<file path="src/rtl/ring_osc_freq_meter_if.sv">
// Signal bundle between a frequency-meter client and the ring-oscillator meter.
// The master drives the oscillator and control inputs and receives the measurement.
interface ring_osc_freq_meter_if #(
  parameter int CNT_W = 16
);
  logic             osc_in;
  logic             start;
  logic             cont;
  logic [3:0]       gate_sel;
  logic [CNT_W-1:0] result;
  logic             valid;
  logic             busy;
  logic             overflow;

  modport master (
    output osc_in, start, cont, gate_sel,
    input  result, valid, busy, overflow
  );

  modport slave (
    input  osc_in, start, cont, gate_sel,
    output result, valid, busy, overflow
  );
endinterface

</file>
<file path="src/rtl/ring_osc_freq_meter.sv">
// Counts synchronised rising edges of an asynchronous oscillator over a window of
// 2^gate_sel clk cycles and publishes the saturating count with a one-cycle strobe.
module ring_osc_freq_meter #(
  parameter int CNT_W       = 16,
  parameter int SYNC_STAGES = 2
) (
  input  logic                  clk,
  input  logic                  rst_n,
  ring_osc_freq_meter_if.slave  bus
);

  localparam logic [1:0] S_IDLE    = 2'd0;
  localparam logic [1:0] S_MEASURE = 2'd1;
  localparam logic [1:0] S_DONE    = 2'd2;

  logic [1:0]             state_q, state_d;
  logic [SYNC_STAGES-1:0] sync_q;
  logic                   prev_q;
  logic [CNT_W-1:0]       edge_cnt_q, edge_cnt_d;
  logic                   ovf_int_q, ovf_int_d;
  logic [15:0]            gate_cnt_q, gate_cnt_d;
  logic                   after_done_q, after_done_d;
  logic                   busy_q, busy_d;
  logic                   valid_q;
  logic                   overflow_q;
  logic [CNT_W-1:0]       result_q;
  logic                   rise_s;
  logic                   win_end_s;

  assign rise_s = sync_q[SYNC_STAGES-1] & ~prev_q;

  assign bus.result   = result_q;
  assign bus.valid    = valid_q;
  assign bus.busy     = busy_q;
  assign bus.overflow = overflow_q;

  // Next-state and counter update logic for the IDLE/MEASURE/DONE sequencer
  always_comb begin
    state_d      = state_q;
    edge_cnt_d   = edge_cnt_q;
    ovf_int_d    = ovf_int_q;
    gate_cnt_d   = gate_cnt_q;
    after_done_d = 1'b0;
    busy_d       = busy_q;
    win_end_s    = 1'b0;
    case (state_q)
      S_IDLE: begin
        // cont only restarts a chain that has already produced a DONE
        if (bus.start || (bus.cont && after_done_q)) begin
          state_d    = S_MEASURE;
          gate_cnt_d = (16'd1 << bus.gate_sel) - 16'd1;
          edge_cnt_d = '0;
          ovf_int_d  = 1'b0;
          busy_d     = 1'b1;
        end else begin
          state_d    = S_IDLE;
        end
      end
      S_MEASURE: begin
        if (rise_s) begin
          if (edge_cnt_q == {CNT_W{1'b1}}) begin
            ovf_int_d  = 1'b1;
          end else begin
            edge_cnt_d = edge_cnt_q + CNT_W'(1);
          end
        end else begin
          edge_cnt_d = edge_cnt_q;
        end
        if (gate_cnt_q == 16'd0) begin
          state_d    = S_DONE;
          win_end_s  = 1'b1;
        end else begin
          gate_cnt_d = gate_cnt_q - 16'd1;
        end
      end
      S_DONE: begin
        state_d      = S_IDLE;
        after_done_d = 1'b1;
        busy_d       = 1'b0;
      end
      default: begin
        state_d = S_IDLE;
        busy_d  = 1'b0;
      end
    endcase
  end

  // Synchroniser chain and edge-detect history
  always_ff @(posedge clk or negedge rst_n) begin
    if (!rst_n) begin
      sync_q <= '0;
      prev_q <= 1'b0;
    end else begin
      sync_q <= {sync_q[SYNC_STAGES-2:0], bus.osc_in};
      prev_q <= sync_q[SYNC_STAGES-1];
    end
  end

  // Sequencer state and counters
  always_ff @(posedge clk or negedge rst_n) begin
    if (!rst_n) begin
      state_q      <= S_IDLE;
      edge_cnt_q   <= '0;
      ovf_int_q    <= 1'b0;
      gate_cnt_q   <= 16'd0;
      after_done_q <= 1'b0;
      busy_q       <= 1'b0;
    end else begin
      state_q      <= state_d;
      edge_cnt_q   <= edge_cnt_d;
      ovf_int_q    <= ovf_int_d;
      gate_cnt_q   <= gate_cnt_d;
      after_done_q <= after_done_d;
      busy_q       <= busy_d;
    end
  end

  // Result registers load on the last window cycle so they are visible with valid in DONE
  always_ff @(posedge clk or negedge rst_n) begin
    if (!rst_n) begin
      result_q   <= '0;
      overflow_q <= 1'b0;
      valid_q    <= 1'b0;
    end else begin
      valid_q <= win_end_s;
      if (win_end_s) begin
        result_q   <= edge_cnt_d;
        overflow_q <= ovf_int_d;
      end else begin
        result_q   <= result_q;
        overflow_q <= overflow_q;
      end
    end
  end

endmodule

</file>
<file path="src/flat_wrapper.sv">
// flat-port wrapper written by rule: the top's interface ports become plain ports
module ring_osc_freq_meter_flat 
#(
  parameter int CNT_W       = 16,
  parameter int SYNC_STAGES = 2
)
  (clk, rst_n, bus_osc_in, bus_start, bus_cont, bus_gate_sel, bus_result, bus_valid, bus_busy, bus_overflow);
  ring_osc_freq_meter_if #(.CNT_W(CNT_W)) bus_i ();
  input  logic clk;
  input  logic rst_n;
  input wire logic [$bits(bus_i.osc_in)-1:0] bus_osc_in;
  input wire logic [$bits(bus_i.start)-1:0] bus_start;
  input wire logic [$bits(bus_i.cont)-1:0] bus_cont;
  input wire logic [$bits(bus_i.gate_sel)-1:0] bus_gate_sel;
  output wire logic [$bits(bus_i.result)-1:0] bus_result;
  output wire logic [$bits(bus_i.valid)-1:0] bus_valid;
  output wire logic [$bits(bus_i.busy)-1:0] bus_busy;
  output wire logic [$bits(bus_i.overflow)-1:0] bus_overflow;
  assign bus_i.osc_in = bus_osc_in;
  assign bus_i.start = bus_start;
  assign bus_i.cont = bus_cont;
  assign bus_i.gate_sel = bus_gate_sel;
  assign bus_result = bus_i.result;
  assign bus_valid = bus_i.valid;
  assign bus_busy = bus_i.busy;
  assign bus_overflow = bus_i.overflow;
  ring_osc_freq_meter #(.CNT_W(CNT_W), .SYNC_STAGES(SYNC_STAGES)) u_core (.clk(clk), .rst_n(rst_n), .bus(bus_i));
endmodule
</file>
<file path="config.mk">
export PLATFORM = ihp-sg13g2
export DESIGN_NAME = ring_osc_freq_meter_flat
export DESIGN_NICKNAME = d
export VERILOG_FILES = /design/src/rtl/ring_osc_freq_meter_if.sv /design/src/rtl/ring_osc_freq_meter.sv /design/src/flat_wrapper.sv
export SDC_FILE = /design/constraint.sdc
export NUM_CORES = 1
export LEC_CHECK = 0
export BUFFER_PORTS_ARGS = -buffer_cell sg13g2_buf_2
export CAP_MARGIN = 20
export CORE_ASPECT_RATIO = 1.75
export CORE_MARGIN = 22
export CORE_UTILIZATION = 59
export DETAILED_ROUTE_END_ITERATION = 16
export GPL_ROUTABILITY_DRIVEN = 1
export HOLD_SLACK_MARGIN = 0.12
export PLACE_DENSITY = 0.81
export REMOVE_ABC_BUFFERS = 1
export SLEW_MARGIN = 20
export SYNTH_ARGS = -nofsm -noshare
export SYNTH_HDL_FRONTEND = slang
export SYNTH_SLANG_ARGS = --single-unit
</file>
<file path="constraint.sdc">
create_clock -name clk -period 1.9 [get_ports clk]
set_input_delay 0.57 -clock clk [delete_from_list [all_inputs] [get_ports clk]]
set_output_delay 0.57 -clock clk [all_outputs]
set_load 0.03 [all_outputs]
</file>
==> results of run 1 <==
[flip-flops by register name (all words and copies together) (netlist names), 2 cells and up]
| register | count |
|---|---|
| u_core.bus.result | 16 |
| u_core.edge_cnt_q | 16 |
| u_core.gate_cnt_q | 16 |
| u_core.state_q | 2 |
| u_core.sync_q | 2 |
[worst max path at each step]
stage,start,to,slack (ns),depth (start not counted)
6_report,u_core.state_q[0],u_core.bus.result[1],0.26,8
5_1_grt,u_core.state_q[0],u_core.bus.result[1],0.16,8
4_1_cts,u_core.state_q[0],u_core.bus.result[1],0.27,8
3_5_place_dp,bus_gate_sel[2],u_core.bus.result[0],0.05,9
3_3_place_gp,bus_gate_sel[2],u_core.bus.result[0],0.09,9
2_1_floorplan,u_core.state_q[0],u_core.gate_cnt_q[10],-0.005,7
[power breakdown]
group | switching [mW] | internal [mW] | total (mW)
Combinational | 0.480 | 0.400 | 0.880
Sequential | 0.222 | 2.21 | 2.43
Clock | 0.335 | 0.641 | 0.976
[logic make-up (layout without fill, tap and decap cells)]
group,Yosys count,count (layout),synth area share (%)
buffers and inverters,27,94,4.01
xor gates and xnor gates,6,6,1.56
AOI/OAI and AO/OA,73,73,13.3
and+or+nand+nor,135,135,21.7
muxes,25,25,8.38
DFF,58,58,51.0
[final cells by class]
type                    instances  share of cell area [%]
flip-flops and latches         58                    45.0
multi-input cells             239                    39.6
repair buffers                 58                    7.61
clock buffers                  17                    6.20
inverters                      13                    1.12
clock inverters                 6                   0.517
[per-stage QoR]
step                worst slack [ns]  hold WS, ns  power (mW)  setup TNS [ns]  cell area, um^2
floorplan                   -0.00468        0.184        2.99        -0.00468             5410
global route                   0.158        0.199        4.49               0             6320
global placement              0.0910        0.185        3.30               0             5890
CTS                            0.269        0.195        4.31               0             6320
detailed placement            0.0455        0.188        3.33               0             5890
finish                         0.262        0.193        4.29               0             6320
[layer usage]
metal | track usage, % | wire [um] | vias up
Metal2 | 21.7 | 5460 | 1158
Metal3 | 8.67 | 3540 | 124
Metal5 | 0 | 0 | -
Metal4 | 0.729 | 932 | 0
Metal1 | - | - | 1315
[cell usage in the layout (no fill, tap or decap), types with 9 or more instances in the layout]
cell / count
a21oi_1: 25
mux2_1: 18
o21ai_1: 25
buf_8: 16
buf_1: 25
nor3_1: 11
nand3_1: 11
a21o_1: 9
nand2_1: 32
dfrbpq_1: 58
buf_2: 33
nor2_1: 24
a22oi_1: 9
and2_1: 10
inv_1: 19
==> results.sh, run 1 <==
export IMPL_outcome="finished with violations"
export IMPL_violations="fanout limit"
export IMPL_diodes=0
export IMPL_drv_slew=0
export IMPL_period_share_pct=86.2
export IMPL_max_cap_violations=0
export IMPL_ff2ff_setup_slack_ns=0.26
export IMPL_worst_clock_skew_ns=0.00326
export IMPL_crit_path_end_kind="flop"
export IMPL_grt_overflow=0
export IMPL_finalSetupViolations=0
export IMPL_nets=396
export IMPL_min_to="u_core.sync_q[1]"
export IMPL_cp_slowest_cell="dfrbpq_1"
export IMPL_grt_setup_unrepaired="no"
export IMPL_synth_common_cells="dfrbpq_1, nand2_1, a21oi_1, o21ai_1, nor2_1"
export IMPL_cts_made_buffers=17
export IMPL_clkLatencyLatePin_ns=0.32
export IMPL_drv_fanout=1
export IMPL_final_cell_count_no_fill=391
export IMPL_die_y_um=172
export IMPL_postCtsSetupRepairBufs=0
export IMPL_num_io_pins=28
export IMPL_drcViolationCount=0
export IMPL_worstPathArrival_ns=1.84
export IMPL_grt_max_degree=17
export IMPL_dp_hpwl_mm=7.74
export IMPL_rr_endpoint="u_core.bus.result[1]"
export IMPL_min_period_ns=1.64
export IMPL_cts_root_buf="buf_4"
export IMPL_yosysTopAreaCellShare_pct=51.0
export IMPL_nFillCells=423
export IMPL_synth_ff_type="dfrbpq_1"
export IMPL_fmax_mhz=611
export IMPL_yosysMostFrequentCell="dfrbpq_1"
export IMPL_drt_initial_drc_count=151
export IMPL_cts_sinks=58
export IMPL_seq_area_frac_synth_pct=51.0
export IMPL_synth_seq_cells=58
export IMPL_path_clk_slew_ns=0.03
export IMPL_drive_above_1_share_pct=15.9
export IMPL_crit_chain="nand2b_2 > buf_1 > nor4_1 > a21oi_1 > or2_2 > nor2_2 > buf_2 > mux2_2"
export IMPL_vias_per_cell=6.64
export IMPL_multi_input_comb_area_um2=2500
export IMPL_routed_wl_mm=9.93
export IMPL_power_density_nw_per_um2=678
export IMPL_synthTopCellsByArea="dfrbpq_1, mux2_1, nand2_1"
export IMPL_reg2reg_from="u_core.state_q[0]"
export IMPL_h_tree_depth=4
export IMPL_r2r_worst_path_cells=8
export IMPL_cts_max_path_buffers=2
export IMPL_ys_warn_count=1
export IMPL_hold_buffers=0
export IMPL_start_kind="flop"
export IMPL_postSynthAreaPerCell_um2=17.2
export IMPL_n_tap_cell=0
export IMPL_dieArea_um2=20300
export IMPL_rows=33
export IMPL_dpl_cell_count=368
export IMPL_drt_pass1_iter_count=4
export IMPL_yosysTopAreaCell="dfrbpq_1"
export IMPL_hold_viol=0
export IMPL_power_leakage_nw=215
export IMPL_regArea_um2=2840
export IMPL_post_cts_resized=0
export IMPL_hold_path_class="reg -> reg"
export IMPL_vias=2597
export IMPL_grt_first_pass_wirelength_mm=16.0
export IMPL_antenna_found_initial=0
export IMPL_critical_path_class="reg -> reg"
export IMPL_syn_to_final_growth_pct=13.5
export IMPL_worst_pin_slew_ns=0.394
export IMPL_hold_start="u_core.sync_q[0]"
export IMPL_core_area_um2=9100
export IMPL_critPathTopFamily="simple AND/OR/NAND/NOR gates"
export IMPL_netlist_area_um2=5570
export IMPL_synth_cell_type_count=33
export IMPL_hold_depth=0
export IMPL_wl_per_cell_um=25.4
export IMPL_die_x_um=117
export IMPL_worstPathMaxFanout=8
export IMPL_path_buf_inv=2
export IMPL_netlist_instances=324
export IMPL_cts_tree="built"
export IMPL_initial_utilization_pct=61.2
export IMPL_grt_usage_pct=7.26
export IMPL_max_stage_delay_ns=0.25
export IMPL_gp_congestion=0.509
export IMPL_grt_pass1_vias=2468
export IMPL_ant_nets=0
export IMPL_critPathRequiredTime_ns=2.11
export IMPL_portBuffers=27
export IMPL_peakVddDrop_v=0.0118
export IMPL_final_core_util_pct=69.4
export IMPL_slew_headroom_pct=84.3
No activity file was read; power rests on OpenSTA's default activity.
==> run 2: changes to the inputs <==
--- a/config.mk
+++ b/config.mk
@@ -7,13 +7,15 @@
 export LEC_CHECK = 0
 export BUFFER_PORTS_ARGS = -buffer_cell sg13g2_buf_2
 export CAP_MARGIN = 20
+export CELL_PAD_IN_SITES_DETAIL_PLACEMENT = 1
+export CELL_PAD_IN_SITES_GLOBAL_PLACEMENT = 1
 export CORE_ASPECT_RATIO = 1.75
 export CORE_MARGIN = 22
-export CORE_UTILIZATION = 59
+export CORE_UTILIZATION = 48
 export DETAILED_ROUTE_END_ITERATION = 16
 export GPL_ROUTABILITY_DRIVEN = 1
 export HOLD_SLACK_MARGIN = 0.12
-export PLACE_DENSITY = 0.81
+export PLACE_DENSITY_LB_ADDON = 0.1
 export REMOVE_ABC_BUFFERS = 1
 export SLEW_MARGIN = 20
 export SYNTH_ARGS = -nofsm -noshare
==> run 2 against run 1 <==
  * Cell area up 6.6%
  * Critical endpoint is now u_core.gate_cnt_q[14]
  * Fmax down 0.44%
  * Largest power group unchanged
  * Hold slack better by 0.0050 ns
  * Die area up 15%
  * Sequential share of layout area down 2.8 points
  * First-iteration DRC count up 4.6%
  * Critical path type unchanged
  * Cell count up 1.5%
  * The run still ends with fanout limit unresolved
==> results.sh, run 2 (synthesized netlist as in run 1, its figures left out) <==
export IMPL_outcome="finished with violations"
export IMPL_violations="fanout limit"
export IMPL_vias=2580
export IMPL_p_comb_share_pct=17.8
export IMPL_grt_first_pass_wirelength_mm=18.1
export IMPL_cts_max_path_buffers=2
export IMPL_antenna_found_initial=0
export IMPL_drv_fanout=1
export IMPL_regArea_um2=2840
export IMPL_worst_clock_skew_ns=0.0181
export IMPL_power_leakage_nw=298
export IMPL_peakVddDrop_v=0.00554
export IMPL_reg2reg_from="u_core.state_q[0]"
export IMPL_nFillCells=719
export IMPL_initial_utilization_pct=49.1
export IMPL_finalSetupViolations=0
export IMPL_power_mw=5.07
export IMPL_ff2ff_setup_slack_ns=0.26
export IMPL_grt_setup_unrepaired="no"
export IMPL_min_period_ns=1.64
export IMPL_wl_per_cell_um=29.0
export IMPL_post_cts_resized=0
export IMPL_die_x_um=125
export IMPL_cts_root_buf="buf_8"
export IMPL_routed_wl_mm=11.5
export IMPL_grt_max_degree=17
export IMPL_postCtsSetupRepairBufs=0
export IMPL_power_switching_mw=1.19
export IMPL_worstPathMaxFanout=8
export IMPL_vias_per_cell=6.50
export IMPL_rr_endpoint="u_core.gate_cnt_q[14]"
export IMPL_multi_input_comb_area_um2=2500
export IMPL_cts_sinks=58
export IMPL_setup_tns_ns=0
export IMPL_rows=37
export IMPL_grt_pass1_vias=2653
export IMPL_final_cell_mix="dfrbpq_1, nand2_1, buf_1"
export IMPL_clkPwrFrac_pct=34.1
export IMPL_power_density_nw_per_um2=753
export IMPL_drv_slew=0
export IMPL_max_cap_violations=0
export IMPL_drcViolationCount=0
export IMPL_seqPwrFrac_pct=48.1
export IMPL_internal_power_mw=3.88
export IMPL_hold_path_class="reg -> reg"
export IMPL_die_y_um=186
export IMPL_portBuffers=27
export IMPL_hold_depth=0
export IMPL_period_share_pct=86.6
export IMPL_fmax_mhz=608
export IMPL_grt_overflow=0
export IMPL_min_to="u_core.sync_q[1]"
export IMPL_cts_made_buffers=17
export IMPL_dieArea_um2=23400
export IMPL_dp_hpwl_mm=8.64
export IMPL_hold_buffers=0
export IMPL_critical_path_class="reg -> reg"
export IMPL_syn_to_final_growth_pct=21.0
export IMPL_drt_initial_drc_count=158
export IMPL_num_io_pins=28
export IMPL_path_clk_slew_ns=0.03
export IMPL_drive_above_1_share_pct=15.6
export IMPL_hold_start="u_core.sync_q[0]"
export IMPL_ant_nets=0
export IMPL_worst_pin_slew_ns=0.288
export IMPL_nets=402
export IMPL_critPathRequiredTime_ns=2.04
export IMPL_h_tree_depth=4
export IMPL_core_area_um2=11300
export IMPL_start_kind="flop"
export IMPL_final_common_cell="dfrbpq_1"
export IMPL_worstPathArrival_ns=1.78
export IMPL_hold_viol=0
export IMPL_crit_path_end_kind="flop"
export IMPL_gp_congestion=0.515
export IMPL_n_tap_cell=0
export IMPL_slew_headroom_pct=88.5
export IMPL_switching_share_pct=23.5
export IMPL_drt_pass1_iter_count=4
export IMPL_clkLatencyLatePin_ns=0.29
export IMPL_cts_tree="built"
export IMPL_grt_usage_pct=7.18
export IMPL_diodes=0
export IMPL_r2r_worst_path_cells=7
==> run 2: worst max-delay path, cell delays in order (launching register included) <==
cell      delay, ns
dfrbpq_1       0.25
nor2b_1        0.27
buf_1          0.20
buf_1          0.16
buf_1          0.21
a22oi_1        0.14
xnor2_1        0.14
o21ai_1        0.12
==> run 2: how the worst max path moves through the flow <==
stage,start,end,depth (start not counted)
after floorplan,u_core.state_q[0],u_core.gate_cnt_q[10],7
final,u_core.state_q[0],u_core.gate_cnt_q[14],7
after global routing,u_core.state_q[0],u_core.gate_cnt_q[14],7
after global placement,bus_gate_sel[3],u_core.gate_cnt_q[0],9
after CTS,u_core.state_q[0],u_core.gate_cnt_q[14],7
after detailed placement,bus_gate_sel[2],u_core.bus.result[15],9
==> run 2: power groups by stage <==
| stage | combinational, mW | sequential (mW) | clock (mW) |
|---|---|---|---|
| floorplan | 0.483 | 2.51 | 0 |
| global placement | 0.874 | 2.44 | 0 |
| detailed placement | 0.893 | 2.45 | 0 |
| CTS | 0.914 | 2.45 | 1.75 |
| global route | 0.988 | 2.49 | 1.82 |
| finish | 0.903 | 2.44 | 1.73 |
==> run 2: metal layers <==
| layer | track usage (%) | wire length, um | part of all wire (%) | vias up |
|---|---|---|---|---|
| Metal1 | - | - | - | 1329 |
| Metal2 | 22.2 | 7180 | 62 | 1180 |
| Metal3 | 8.24 | 3880 | 34 | 71 |
| Metal5 | 0 | 0 | 0 | - |
| Metal4 | 0.289 | 456 | 4.0 | 0 |
==> run 2: final cells by class <==
| type | instances | share of cell area (%) |
|---|---|---|
| inverters | 13 | 1.05 |
| clock inverters | 6 | 0.485 |
| flip-flops and latches | 58 | 42.2 |
| multi-input cells | 239 | 37.1 |
| repair buffers | 64 | 8.03 |
| clock buffers | 17 | 11.1 |
==> run 2: stage by stage <==
step | setup slack, ns | std cells | util (%) | area (um^2) | hold slack (ns)
global route | 0.0822 | 397 | 59.4 | 6740 | 0.206
floorplan | -0.00468 | 310 | - | 5410 | 0.184
detailed placement | 0.0480 | 374 | 52.5 | 5950 | 0.191
finish | 0.255 | 397 | 59.4 | 6740 | 0.198
CTS | 0.277 | 397 | 59.4 | 6740 | 0.198
global placement | 0.0695 | 374 | 52.5 | 5950 | 0.191
